===== config.mk =====
export PLATFORM = ihp-sg13g2
export DESIGN_NAME = wb_uart_rx
export DESIGN_NICKNAME = d
export VERILOG_FILES = /design/src/rtl/wb_uart_rx.sv
export SDC_FILE = /design/constraint.sdc
export NUM_CORES = 1
export LEC_CHECK = 0
export CAP_MARGIN = 20
export CORE_MARGIN = 24
export CORE_UTILIZATION = 25
export CTS_BUF_LIST = sg13g2_buf_2
export CTS_CLUSTER_SIZE = 5
export DETAILED_ROUTE_END_ITERATION = 8
export DONT_BUFFER_PORTS = 1
export GPL_ROUTABILITY_DRIVEN = 0
export SETUP_SLACK_MARGIN = 0.05
export SLEW_MARGIN = 20
export SYNTH_ARGS = -nofsm -noshare
export SYNTH_HDL_FRONTEND = slang
export SYNTH_SLANG_ARGS = --single-unit

===== constraint.sdc =====
create_clock -name wb_clk -period 1.71 [get_ports wb_clk]
set_input_delay 0 -clock wb_clk [delete_from_list [all_inputs] [get_ports wb_clk]]
set_output_delay 0 -clock wb_clk [all_outputs]
set_load 0.01 [all_outputs]

===== src/rtl/wb_uart_rx.sv =====
// 8N1 serial receiver with a small byte FIFO, read and cleared over a
// single-address bus slave that acks once per cycle request.
module wb_uart_rx #(
  parameter int         CLKS_PER_BIT = 139,
  parameter logic [1:0] ADDR         = 2'b10,
  parameter int         FIFO_DEPTH   = 4
) (
  input  logic        wb_clk,
  input  logic        wb_rst,
  input  logic        rx,
  input  logic [1:0]  addr,
  input  logic        wb_cyc,
  input  logic        wb_we,
  input  logic [31:0] wb_dat,
  output logic [31:0] rdt,
  output logic        ack
);

  localparam int AW = $clog2(FIFO_DEPTH);
  localparam int CW = $clog2(CLKS_PER_BIT + 1);
  localparam logic [CW-1:0] HALF = CW'(CLKS_PER_BIT / 2);
  localparam logic [CW-1:0] FULL = CW'(CLKS_PER_BIT);
  localparam logic [AW:0]   DEPTH = (AW + 1)'(FIFO_DEPTH);

  typedef enum logic [2:0] {
    IDLE, START, DATA, STOP, WAIT_IDLE
  } state_t;

  state_t state, state_nxt;

  logic          rx_q1, rx_s;
  logic [CW-1:0] cnt;
  logic [2:0]    bit_idx;
  logic [7:0]    shreg;
  logic          tick;
  logic          push, ferr_set;

  logic [7:0]  mem [FIFO_DEPTH];
  logic [AW-1:0] wp, rp;
  logic [AW:0] count;
  logic        valid, full;
  logic        do_push, do_pop, ovr_set;
  logic        overrun, ferr;
  logic        sel, served;
  logic        wr_ack;
  logic [7:0]  head;
  logic        unused_bits;

  always_ff @(posedge wb_clk or posedge wb_rst) begin
    if (wb_rst) begin
      rx_q1 <= 1'b1;
      rx_s  <= 1'b1;
    end else begin
      rx_q1 <= rx;
      rx_s  <= rx_q1;
    end
  end

  // Counter fires at 1 so the first sample lands mid start bit.
  assign tick = (cnt == CW'(1));

  always_ff @(posedge wb_clk or posedge wb_rst) begin
    if (wb_rst) state <= IDLE;
    else        state <= state_nxt;
  end

  always_comb begin
    state_nxt = state;
    unique case (state)
      IDLE:      if (!rx_s) state_nxt = START;
      START:     if (tick) state_nxt = rx_s ? IDLE : DATA;
      DATA:      if (tick && bit_idx == 3'd7) state_nxt = STOP;
      STOP:      if (tick) state_nxt = rx_s ? IDLE : WAIT_IDLE;
      WAIT_IDLE: if (rx_s) state_nxt = IDLE;
      default:   state_nxt = IDLE;
    endcase
  end

  always_comb begin
    push     = 1'b0;
    ferr_set = 1'b0;
    if (state == STOP && tick) begin
      push     = rx_s;
      ferr_set = !rx_s;
    end
  end

  always_ff @(posedge wb_clk or posedge wb_rst) begin
    if (wb_rst) begin
      cnt     <= '0;
      bit_idx <= '0;
      shreg   <= '0;
    end else begin
      unique case (state)
        IDLE: begin
          cnt     <= HALF;
          bit_idx <= '0;
        end
        START: cnt <= tick ? FULL : cnt - CW'(1);
        DATA: begin
          if (tick) begin
            cnt     <= FULL;
            shreg   <= {rx_s, shreg[7:1]};
            bit_idx <= bit_idx + 3'd1;
          end else begin
            cnt <= cnt - CW'(1);
          end
        end
        STOP:    cnt <= cnt - CW'(1);
        default: cnt <= HALF;
      endcase
    end
  end

  assign valid   = (count != '0);
  assign full    = (count == DEPTH);
  assign do_pop  = ack & ~wb_we & valid;
  assign do_push = push & (~full | do_pop);
  assign ovr_set = push & full & ~do_pop;
  assign wr_ack  = ack & wb_we;

  always_ff @(posedge wb_clk) begin
    if (do_push) mem[wp] <= shreg;
  end

  always_ff @(posedge wb_clk or posedge wb_rst) begin
    if (wb_rst) begin
      wp      <= '0;
      rp      <= '0;
      count   <= '0;
      overrun <= 1'b0;
      ferr    <= 1'b0;
    end else begin
      if (do_push) wp <= wp + AW'(1);
      if (do_pop)  rp <= rp + AW'(1);
      unique case ({do_push, do_pop})
        2'b10:   count <= count + (AW + 1)'(1);
        2'b01:   count <= count - (AW + 1)'(1);
        default: count <= count;
      endcase
      if (ovr_set)                  overrun <= 1'b1;
      else if (wr_ack && wb_dat[9]) overrun <= 1'b0;
      if (ferr_set)                 ferr <= 1'b1;
      else if (wr_ack && wb_dat[10]) ferr <= 1'b0;
    end
  end

  assign sel = wb_cyc & (addr == ADDR);

  // served blocks re-acking until the requester drops wb_cyc.
  always_ff @(posedge wb_clk or posedge wb_rst) begin
    if (wb_rst) begin
      ack    <= 1'b0;
      served <= 1'b0;
    end else begin
      ack    <= sel & ~ack & ~served;
      served <= wb_cyc & (served | ack);
    end
  end

  assign head = valid ? mem[rp] : 8'h00;
  assign rdt  = ack ? {22'h0, ferr, overrun, valid, head} : 32'h0;

  assign unused_bits = ^{wb_dat[31:11], wb_dat[8:0]};

endmodule


==> results.md, run 1 <==
- Rows: 39
- Root buf cell: buf_2
- Max rail drop VDD: 0.00373 V
- First-pass GRT wire length: between 10 and 15 mm
- Slew @ Worst Pin: roughly 0.34 ns
- Diodes inserted: 0
- Die area: between 30000 and 40000 um^2
- Startpoint types: register
- Failing checks: max-fanout violations
- Top layer in use: Metal4
- Sequential-to-total area share from yosys stat: between 50% and 60%
- Period utilization: 85.3%
- Worst path max stage delay: 0.27 ns
- Largest net degree at the start of global routing: 17
- Max-fanout violation count: 1
- Achievable Freq: a little under 0.7 GHz
- Leakage power total: about 1000 nW
- Clk_skew: between 0.009 and 0.01 ns
- WL Metal2: around 4.4 mm
- Sink Count: 67
- Setup TNS Final: 0 ns
- Seq cells post-synth: 67
- Placeable Area: 22300 um^2
- Crit-path slowest cell: or4_1
- Clock Pin Slew Worst Setup and Hold Paths: 0.06 ns
- Unrepaired setup endpoints after global routing: false
- Initial antenna violation count: 0
- Post-synth cell types: 33
- Post-cts resize count: 0
- Final Slew Violations: 0
- Worst skew pair latency: 0.33 ns
- Synth warnings: 1
- Dpl cells: between 300 and 400
- Final HPWL DP: ~6.6 mm
- Total number of vias: 1957
- Gr ovfl total: 0
- Pwr/cell area: ~520 nW/um^2
- DRT iter0 DRCs: 104
- Setup Buffers After CTS: 0
- Crit path max fanout: 8
- Avg WL per Cell: ~27 um
- Status: complete, but fails checks
- Non-Filler Instances: 343
- Max-Cap Viols: 0
- Cells along the critical path: or4_1 > nor4_2 > nand3_1 > or3_1 > buf_2 > mux2_1
- Share of cells above drive strength 1: around 7.6%
- TritonCTS buffer count: 17
- Crit Path Class: reg -> reg
- Area growth syn-to-layout: 11.3%
- PortBufs: 0
- Post-Syn Area: ~5700 um^2
- Worst R2R Setup Slack: approximately 0.25 ns
- DRC Markers: 0
- CTS tree: built
- Syn Inst Count: 265
- Hold Buf Count CTS: 8
- Clock Path Buffers: 2
- Mean Syn Cell Area: 21.6 um^2
- Final ANT Viol Nets: 0
- Arrival @ worst endpoint: 1.67 ns
- H-tree Lvls: 4
- N_taps: 0
- Die Y: 199 um
- WL Metal4: 125 um
- Metal3 wire length: 4.65 mm
- Rel. slew slack: 86.4%
- WP data required: between 1.5 and 2 ns
- GRT Overall Usage: 3.36%
- DR vias/cell: ~5.7
- Final Setup Violations: 0
- Final Hold Fails: 0
- Post-Route WL: slightly above 9 mm
- Width of the die: 199 um
- Tmin final: 1.46 ns
- Nets: ~370
- Final Util: between 20% and 30%
- Top-level I/O count: 72
- Initial Util: between 20% and 30%
- HP Class: in -> reg
- Vias in the first global route: between 2k and 2.5k
- Critical Path End Type: register
- Drt pass-1 iters: 4
-- through the flow --
stage / power [mW] / area (um^2) / setup slack (ns) / hold WS [ns]
6_report: 3.31 / 6380 / 0.252 / 0.0247
5_1_grt: 3.45 / 6380 / 0.145 / 0.0239
4_1_cts: 3.34 / 6380 / 0.236 / 0.00539
3_5_place_dp: 2.75 / 6020 / 0.262 / 0.0540
3_3_place_gp: 2.74 / 6020 / 0.271 / 0.0544
2_1_floorplan: 2.69 / 6100 / 0.108 / 0.0508
-- worst max-delay path: cells and delay by family (launching register included) --
kind / cells / cell delay [ns]
DFF: 1 / 0.22
buffers and inverters: 1 / 0.15
muxes: 1 / 0.17
and+or+nand+nor: 4 / 0.80
-- path summary, 6_finish.rpt --
check | from | endpoint | cells after the start
setup reg to reg | cnt[3]$_DFF_PP0_ | mem[2][2]$_DFFE_PP_ | 6
setup / recovery | cnt[3]$_DFF_PP0_ | mem[2][2]$_DFFE_PP_ | 6
max in group asynchronous | wb_rst | shreg[6]$_DFFE_PP0P_ | 4
min in group asynchronous | wb_rst | ferr$_DFFE_PP0P_ | 2
hold / removal | wb_we | rp[0]$_DFFE_PP0P_ | 3
hold reg to reg | rx_q1$_DFF_PP1_ | rx_s$_DFF_PP1_ | 0
-- report_power, final --
group	internal, mW	switching (mW)
registers	2.29	0.0973
clock network	0.216	0.366
logic	0.183	0.166
-- placed cells by master (no fill, tap or decap), types with 3 or more instances in the layout --
cell type,n
or2_1,3
dfrbpq_1,67
buf_1,13
xnor2_1,5
buf_2,20
nor3_1,6
tiehi,32
a21oi_1,5
tielo,21
a21o_1,6
inv_1,22
nor2_1,18
xor2_1,4
nor2b_1,11
mux4_1,8
nand2b_1,5
nand2_1,8
dlygate4sd3_1,8
and2_1,4
mux2_1,42
o21ai_1,8
nand3_1,9
-- layout make-up --
class | count | area [um^2]
Fill cell | 1474 | 15900
Sequential cell | 67 | 3280
Multi-Input combinational cell | 160 | 2180
Tie cell | 53 | 385
Timing Repair Buffer | 24 | 252
Clock buffer | 17 | 154
Clock inverter | 13 | 70.8
Inverter | 9 | 49.0
-- flip-flops by register name (all words and copies together), names as in the netlist, 2 cells and up --
register / flops
shreg: 8
wp: 2
mem: 32
bit_idx: 3
rp: 2
count: 3
state: 3
cnt: 8
-- logic make-up after synthesis --
| kind of cell | count (synthesis) | synth area share, % |
|---|---|---|
| simple gates | 78 | 12.9 |
| flops | 67 | 57.3 |
| mux | 51 | 19.0 |
| buf+inv | 36 | 4.31 |
| compound gates | 22 | 4.02 |
| xor+xnor | 9 | 2.28 |
| other cells | 2 | 0.253 |
-- synthesized netlist by cell type --
library cell	number	area, um^2
a21o_1	6	76.2
a21oi_1	5	45.4
a221oi_1	1	14.5
a22oi_1	2	21.7
and2_1	4	36.3
buf_1	26	189
buf_2	1	9.07
dfrbpq_1	67	3280
inv_1	9	49.0
mux2_1	42	762
mux2_2	1	20.0
mux4_1	8	305
nand2_1	8	58.1
nand2b_1	5	45.4
nand2b_2	1	14.5
nand3_1	9	81.6
nand3b_1	2	25.4
nand4_1	2	21.8
nor2_1	18	131
nor2b_1	11	99.8
nor3_1	6	54.4
nor3_2	1	16.3
nor4_1	1	10.9
nor4_2	2	43.5
o21ai_1	8	72.6
or2_1	3	27.2
or3_1	2	25.4
or4_1	2	29.0
or4_2	1	16.3
tiehi	1	7.26
tielo	1	7.26
xnor2_1	5	72.6
xor2_1	4	58.1
-- per-layer routing --
layer	vias up	track usage, %
Metal3	16	6.02
Metal1	1057	-
Metal2	884	7.55
Metal4	0	0
Metal5	-	0
Power figures use the tool's default switching activity.
==> run 2, diff against run 1 <==
--- a/config.mk
+++ b/config.mk
@@ -6,7 +6,6 @@
 export NUM_CORES = 1
 export LEC_CHECK = 0
 export CAP_MARGIN = 20
-export CORE_MARGIN = 24
 export CORE_UTILIZATION = 25
 export CTS_BUF_LIST = sg13g2_buf_2
 export CTS_CLUSTER_SIZE = 5
==> results.md, run 2 (same netlist as run 1, synthesis figures left out) <==
- Rows: 39 (unchanged)
- Leakage power total: 1010 nW (-0.75%)
- Post-Route WL: 8.69 mm (-5.0%)
- Switching Share: 19.0% (-0.031 points)
- Vias in the first global route: 2157 (-1.3%)
- Capture point of the worst reg-to-reg path: state[0]$_DFFE_PP0P_
- Failing checks: max-fanout violations
- Largest net degree at the start of global routing: 17 (unchanged)
- WP data required: 1.88 ns (-0.04 ns)
- Crit-path slowest cell: or4_1
- Max-fanout violation count: 1 (unchanged)
- CTS tree: built
- Diodes inserted: 0 (unchanged)
- Sequential power share: 71.7% (-0.2 points)
- Achievable Freq: 0.698 GHz (+1.8%)
- R2r worst-path depth: 6 (unchanged)
- GRT Overall Usage: 3.55% (+0.19 points)
- Unrepaired setup endpoints after global routing: false
- Clock Path Buffers: 2 (unchanged)
- Clock Power Share: 17.6% (about the same)
- Rel. slew slack: 87.7% (+1.3 points)
- Top-level I/O count: 72 (unchanged)
- Crit path max fanout: 8 (unchanged)
- Area growth syn-to-layout: 11.1%
- DR vias/cell: 5.69 (-0.24%)
- Final Hold Fails: 0 (unchanged)
- Biggest regs: mem x32, cnt x8, shreg x8
- DRC Markers: 0 (unchanged)
- Final ANT Viol Nets: 0 (unchanged)
- PortBufs: 0 (unchanged)
- Width of the die: 186 um (-6.5%)
- Period utilization: 83.8% (-1.5 points)
- CP startpoint: cnt[3]$_DFF_PP0_
- Crit Path Class: reg -> reg
- Slew @ Worst Pin: 0.310 ns (-0.0319 ns)
- Die Y: 186 um (-6.5%)
- Largest Register: mem
- Initial antenna violation count: 0 (unchanged)
- Arrival @ worst endpoint: 1.60 ns (-0.07 ns)
- Final instance area: 6360 um^2 (-0.20%)
- N_taps: 0 (unchanged)
- Initial Util: 25.8% (+0.082 points)
- Avg WL per Cell: 25.5 um (-4.5%)
- Non-Filler Instances: 341 (-0.58%)
- Final HPWL DP: 6.17 mm (-6.1%)
- Worst path max stage delay: 0.27 ns (about the same)
- Critical Path End: state[0]$_DFFE_PP0P_
- Most frequent cells in the layout: 67 x dfrbpq_1, 42 x mux2_1, 32 x tiehi
- Startpoint types: register
- Total number of vias: 1941 (-0.82%)
- Final Util: 28.6% (+0.034 points)
- Final Slew Violations: 0 (unchanged)
- WP buf/inv: 1 (unchanged)
- Most common cell after layout, fill and taps aside: dfrbpq_1
- TritonCTS buffer count: 17 (unchanged)
- Critical Path End Type: register
- Reg2reg start: cnt[3]$_DFF_PP0_
- Max-Cap Viols: 0 (unchanged)
- Family with the most delay on the worst path: simple AND/OR/NAND/NOR gates
- Gr ovfl total: 0 (unchanged)
- Switching Power: 0.629 mW (-0.19%)
- Final Setup Violations: 0 (unchanged)
- Pwr/cell area: 521 nW/um^2 (+0.17%)
- Share of cells above drive strength 1: 7.92% (+0.34 points)
- H-tree Lvls: 4 (unchanged)
- Max rail drop VDD: 0.00414 V (+11%)
- Root buf cell: buf_2
- Placed inst area: 6010 um^2 (-0.21%)
- HP Class: in -> reg
- Tmin final: 1.43 ns (-0.0252 ns)
- Worst R2R Setup Slack: 0.28 ns (+0.03 ns)
- Clk_skew: 0.0152 ns (+0.00614 ns)
- Worst skew pair latency: 0.33 ns (about the same)
- Placeable Area: 22200 um^2 (-0.32%)
- Max reg flops: 32 (unchanged)
- Dpl cells: 303 (-0.66%)
- Sink Count: 67 (unchanged)
- Fill count: 1495 (+1.4%)
- DRT iter0 DRCs: 76 (-27%)
- Post-cts resize count: 0 (unchanged)
- Cells along the critical path: or4_1 > nor4_2 > buf_1 > nand3_1 > or2_1 > a221oi_1
- Die area: 34700 um^2 (-13%)
- Nets: 369 (-0.54%)
- Pint: 2.68 mW (about the same)
- Drt pass-1 iters: 4 (unchanged)
- Setup TNS Final: 0 ns (unchanged)
- Stages on worst setup path: 6 (unchanged)
- Comb pwr share: 10.7% (+0.2 points)
- First-pass GRT wire length: 13.8 mm (-5.7%)
- Clock Pin Slew Worst Setup and Hold Paths: 0.06 ns (about the same)
- Status: complete, but fails checks
## run 2: worst min-delay path by stage
stage                     start               to  slack (ns)  cells past startpoint
after global routing         rx  rx_q1$_DFF_PP1_        0.05                      2
after floorplan              rx  rx_q1$_DFF_PP1_        0.05                      1
final                        rx  rx_q1$_DFF_PP1_        0.08                      2
after global placement       rx  rx_q1$_DFF_PP1_        0.05                      1
after CTS                    rx  rx_q1$_DFF_PP1_        0.06                      2
after detailed placement     rx  rx_q1$_DFF_PP1_        0.05                      1
## run 2: per-stage QoR
step | hold WS, ns | power [mW] | worst slack (ns)
floorplan | 0.0508 | 2.69 | 0.108
global placement | 0.0538 | 2.74 | 0.289
detailed placement | 0.0535 | 2.75 | 0.269
CTS | 0.0649 | 3.33 | 0.251
global route | 0.0493 | 3.45 | 0.127
finish | 0.0833 | 3.31 | 0.277
## run 2: layout make-up
class                           count  area, um^2  share of cell area [%]
Multi-Input combinational cell    160        2180                    34.3
Tie cell                           53         385                    6.04
Timing Repair Buffer               22         240                    3.76
Inverter                            9        49.0                   0.770
Clock inverter                     13        70.8                    1.11
Sequential cell                    67        3280                    51.6
Clock buffer                       17         154                    2.42
## run 2: routing by layer
metal	wire [um]	track usage [%]
Metal5	0	0
Metal2	4150	7.57
Metal4	49	0
Metal3	4490	6.66
## run 2: repair_timing
action,CTS,global route
hold endpoints to repair,11,0
setup buffers,0,0
hold buffers,8,0
## run 2: worst register-to-register path: stages (launching register included)
cell and delay [ns]:
dfrbpq_1 0.21, or4_1 0.27, nor4_2 0.14, buf_1 0.21, nand3_1 0.17, or2_1 0.14, a221oi_1 0.14
## run 2: power by group through the flow
stage / clock [mW] / sequential (mW) / combinational, mW
finish: 0.583 / 2.38 / 0.356
global placement: 0 / 2.40 / 0.334
CTS: 0.602 / 2.37 / 0.354
floorplan: 0 / 2.39 / 0.303
detailed placement: 0 / 2.41 / 0.342
global route: 0.662 / 2.38 / 0.402
==> run 3, diff against run 2 <==
==> constraint.sdc (replaced) <==
create_clock -name wb_clk -period 1.2 [get_ports wb_clk]
set_input_delay 0 -clock wb_clk [delete_from_list [all_inputs] [get_ports wb_clk]]
set_output_delay 0 -clock wb_clk [all_outputs]
set_load 0.01 [all_outputs]
==> results.md, run 3 (same netlist as run 1, synthesis figures left out) <==
- Status: complete, but fails checks
- Failing checks: max-fanout violations, negative setup slack
- Drt pass-1 iters: 5 (+1)
- Top-level I/O count: 72 (unchanged)
- WP data required: 1.41 ns (-0.47 ns)
- Sink Count: 67 (unchanged)
- Worst R2R Setup Slack: -0.08 ns (-0.35 ns)
- N_taps: 0 (unchanged)
- Vias in the first global route: 2236 (+3.7%)
- Achievable Freq: 0.783 GHz (+12%)
- CTS tree: built
- Most frequent cells in the layout: 63 x dfrbpq_1, 42 x mux2_1, 32 x tiehi
- Critical Path End Type: register
- Crit Path Class: reg -> reg
- Final Slew Violations: 0 (unchanged)
- Initial Util: 25.8% (unchanged)
- CP startpoint: cnt[3]$_DFF_PP0_
- Rel. slew slack: 91.0% (+3.4 points)
- Tmin final: 1.28 ns (-0.156 ns)
- Avg WL per Cell: 24.9 um (-2.4%)
- Clock Path Buffers: 2 (unchanged)
- Placeable Area: 22200 um^2 (unchanged)
- GRT Overall Usage: 3.76% (+0.21 points)
- R2r worst-path depth: 6 (unchanged)
- Capture point of the worst reg-to-reg path: count[0]$_DFFE_PP0P_
- Clk_skew: 0.0131 ns (-0.00209 ns)
- Final HPWL DP: 6.58 mm (+6.6%)
- TritonCTS buffer count: 17 (unchanged)
- Unrepaired setup endpoints after global routing: true
- Gr ovfl total: 0 (unchanged)
- Post-Route WL: 9.30 mm (+7.1%)
- Metal3 wire length: 4.47 mm (-0.49%)
- Nets: 402 (+8.9%)
- Die area: 34700 um^2 (unchanged)
- Fill count: 1443 (-3.5%)
- Area growth syn-to-layout: 19.3%
- Crit path max fanout: 5 (-3)
- Pre-CTS WS: -0.0346 ns (-0.303 ns)
- Final ANT Viol Nets: 0 (unchanged)
- Max-Cap Viols: 0 (unchanged)
- DRT iter0 DRCs: 102 (+34%)
- WL Metal2: 4.77 mm (+15%)
- Leakage power total: 992 nW (-1.6%)
- Pwr/cell area: 714 nW/um^2 (+37%)
- Die Y: 186 um (unchanged)
- H-tree Lvls: 4 (unchanged)
- Root buf cell: buf_2
- First-pass GRT wire length: 14.5 mm (+5.1%)
- HP Class: in -> reg
- Max-fanout violation count: 1 (unchanged)
- Critical Path End: count[0]$_DFFE_PP0P_
- Max reg flops: 32 (unchanged)
- Most common cell after layout, fill and taps aside: dfrbpq_1
- Diodes inserted: 0 (unchanged)
- Arrival @ worst endpoint: 1.49 ns (-0.11 ns)
- Biggest regs: mem x32, cnt x8, shreg x8
- Slew @ Worst Pin: 0.225 ns (-0.0845 ns)
- Reg2reg start: cnt[3]$_DFF_PP0_
- DRC Markers: 0 (unchanged)
- Max rail drop VDD: 0.00547 V (+32%)
- Width of the die: 186 um (unchanged)
- Final Setup Violations: 44 (+44)
- DR vias/cell: 5.49 (-3.6%)
- Largest Register: mem
- Period utilization: 106% (+23 points)
- Clock Pin Slew Worst Setup and Hold Paths: 0.07 ns (about the same)
- Initial antenna violation count: 0 (unchanged)
- Total number of vias: 2053 (+5.8%)
- Largest net degree at the start of global routing: 17 (unchanged)
- Worst skew pair latency: 0.33 ns (about the same)
- Setup ws final: -0.0770 ns (-0.354 ns)
- Final Hold Fails: 0 (unchanged)
- Startpoint types: register
- Hold Crit Start: wb_we
- Share of cells above drive strength 1: 16.8% (+8.9 points)
- Setup TNS Final: -1.46 ns (-1.46 ns)
- WL Metal4: 68 um (+39%)
- Final Util: 30.8% (+2.1 points)
- Rows: 39 (unchanged)
- PortBufs: 0 (unchanged)
-- run 3: cell types whose count changed in the layout (fill, tap and decap cells not counted), moves of 3 or more --
cell and change:
buf_1 +20, nor2_1 -4, nor3_2 +3, dfrbpq_2 +4
nor2b_1 -9, nor3_1 -3, nor2b_2 +9, buf_2 +5
nor2_2 +4, dfrbpq_1 -4, buf_8 +8
-- run 3: timing repair --
action / in CTS / in global routing
pin swaps: 2 / 12
gates resized for setup: 12 / 20
setup endpoints to repair: 57 / 64
hold buffers: 8 / 0
setup buffers: 4 / 8
endpoints found under the hold margin: 8 / 0
-- run 3: worst max-delay path, cell delays in order (launching register included) --
cell and delay (ns):
dfrbpq_2 0.19, or4_1 0.23, buf_2 0.10, or4_2 0.29
o21ai_1 0.15, o21ai_1 0.09, xor2_1 0.11
-- run 3: cell type report --
cell class / count / area [um^2] / area share (%)
clock buffer: 17 / 154 / 2.26
clock inverter: 13 / 70.8 / 1.04
inverter: 9 / 49.0 / 0.717
multi-input combinational: 160 / 2270 / 33.2
sequential: 67 / 3290 / 48.1
tie: 53 / 385 / 5.63
timing repair buffer: 55 / 619 / 9.05
-- run 3: worst min path at each step --
stage	endpoint	slack, ns	cells past startpoint
2_1_floorplan	rx_q1$_DFF_PP1_	0.05	1
3_3_place_gp	rx_q1$_DFF_PP1_	0.05	1
3_5_place_dp	rx_q1$_DFF_PP1_	0.06	1
4_1_cts	overrun$_DFFE_PP0P_	0.03	4
5_1_grt	rx_q1$_DFF_PP1_	0.02	2
6_report	overrun$_DFFE_PP0P_	0.04	4
-- run 3: per-stage QoR --
stage	hold WS [ns]	total power, mW	instances	cell area [um^2]
after global routing	0.0229	5.09	374	6830
final	0.0448	4.88	374	6830
after global placement	0.0537	3.97	324	6250
after floorplan	0.0508	3.84	316	6130
after detailed placement	0.0561	3.99	324	6250
after CTS	0.0313	4.83	366	6690
-- run 3: where the power goes --
| part | switching, mW | internal [mW] | total [mW] |
|---|---|---|---|
| Combinational | 0.338 | 0.345 | 0.684 |
| Clock | 0.537 | 0.308 | 0.845 |
| Sequential | 0.0924 | 3.26 | 3.35 |
-- run 3: metal layers --
layer / share of wire, % / vias to the layer above / track usage [%]
Metal2: 51 / 911 / 8.50
Metal5: 0.032 / - / 0
Metal3: 48 / 19 / 6.68
Metal1: - / 1121 / -
Metal4: 0.73 / 2 / 0
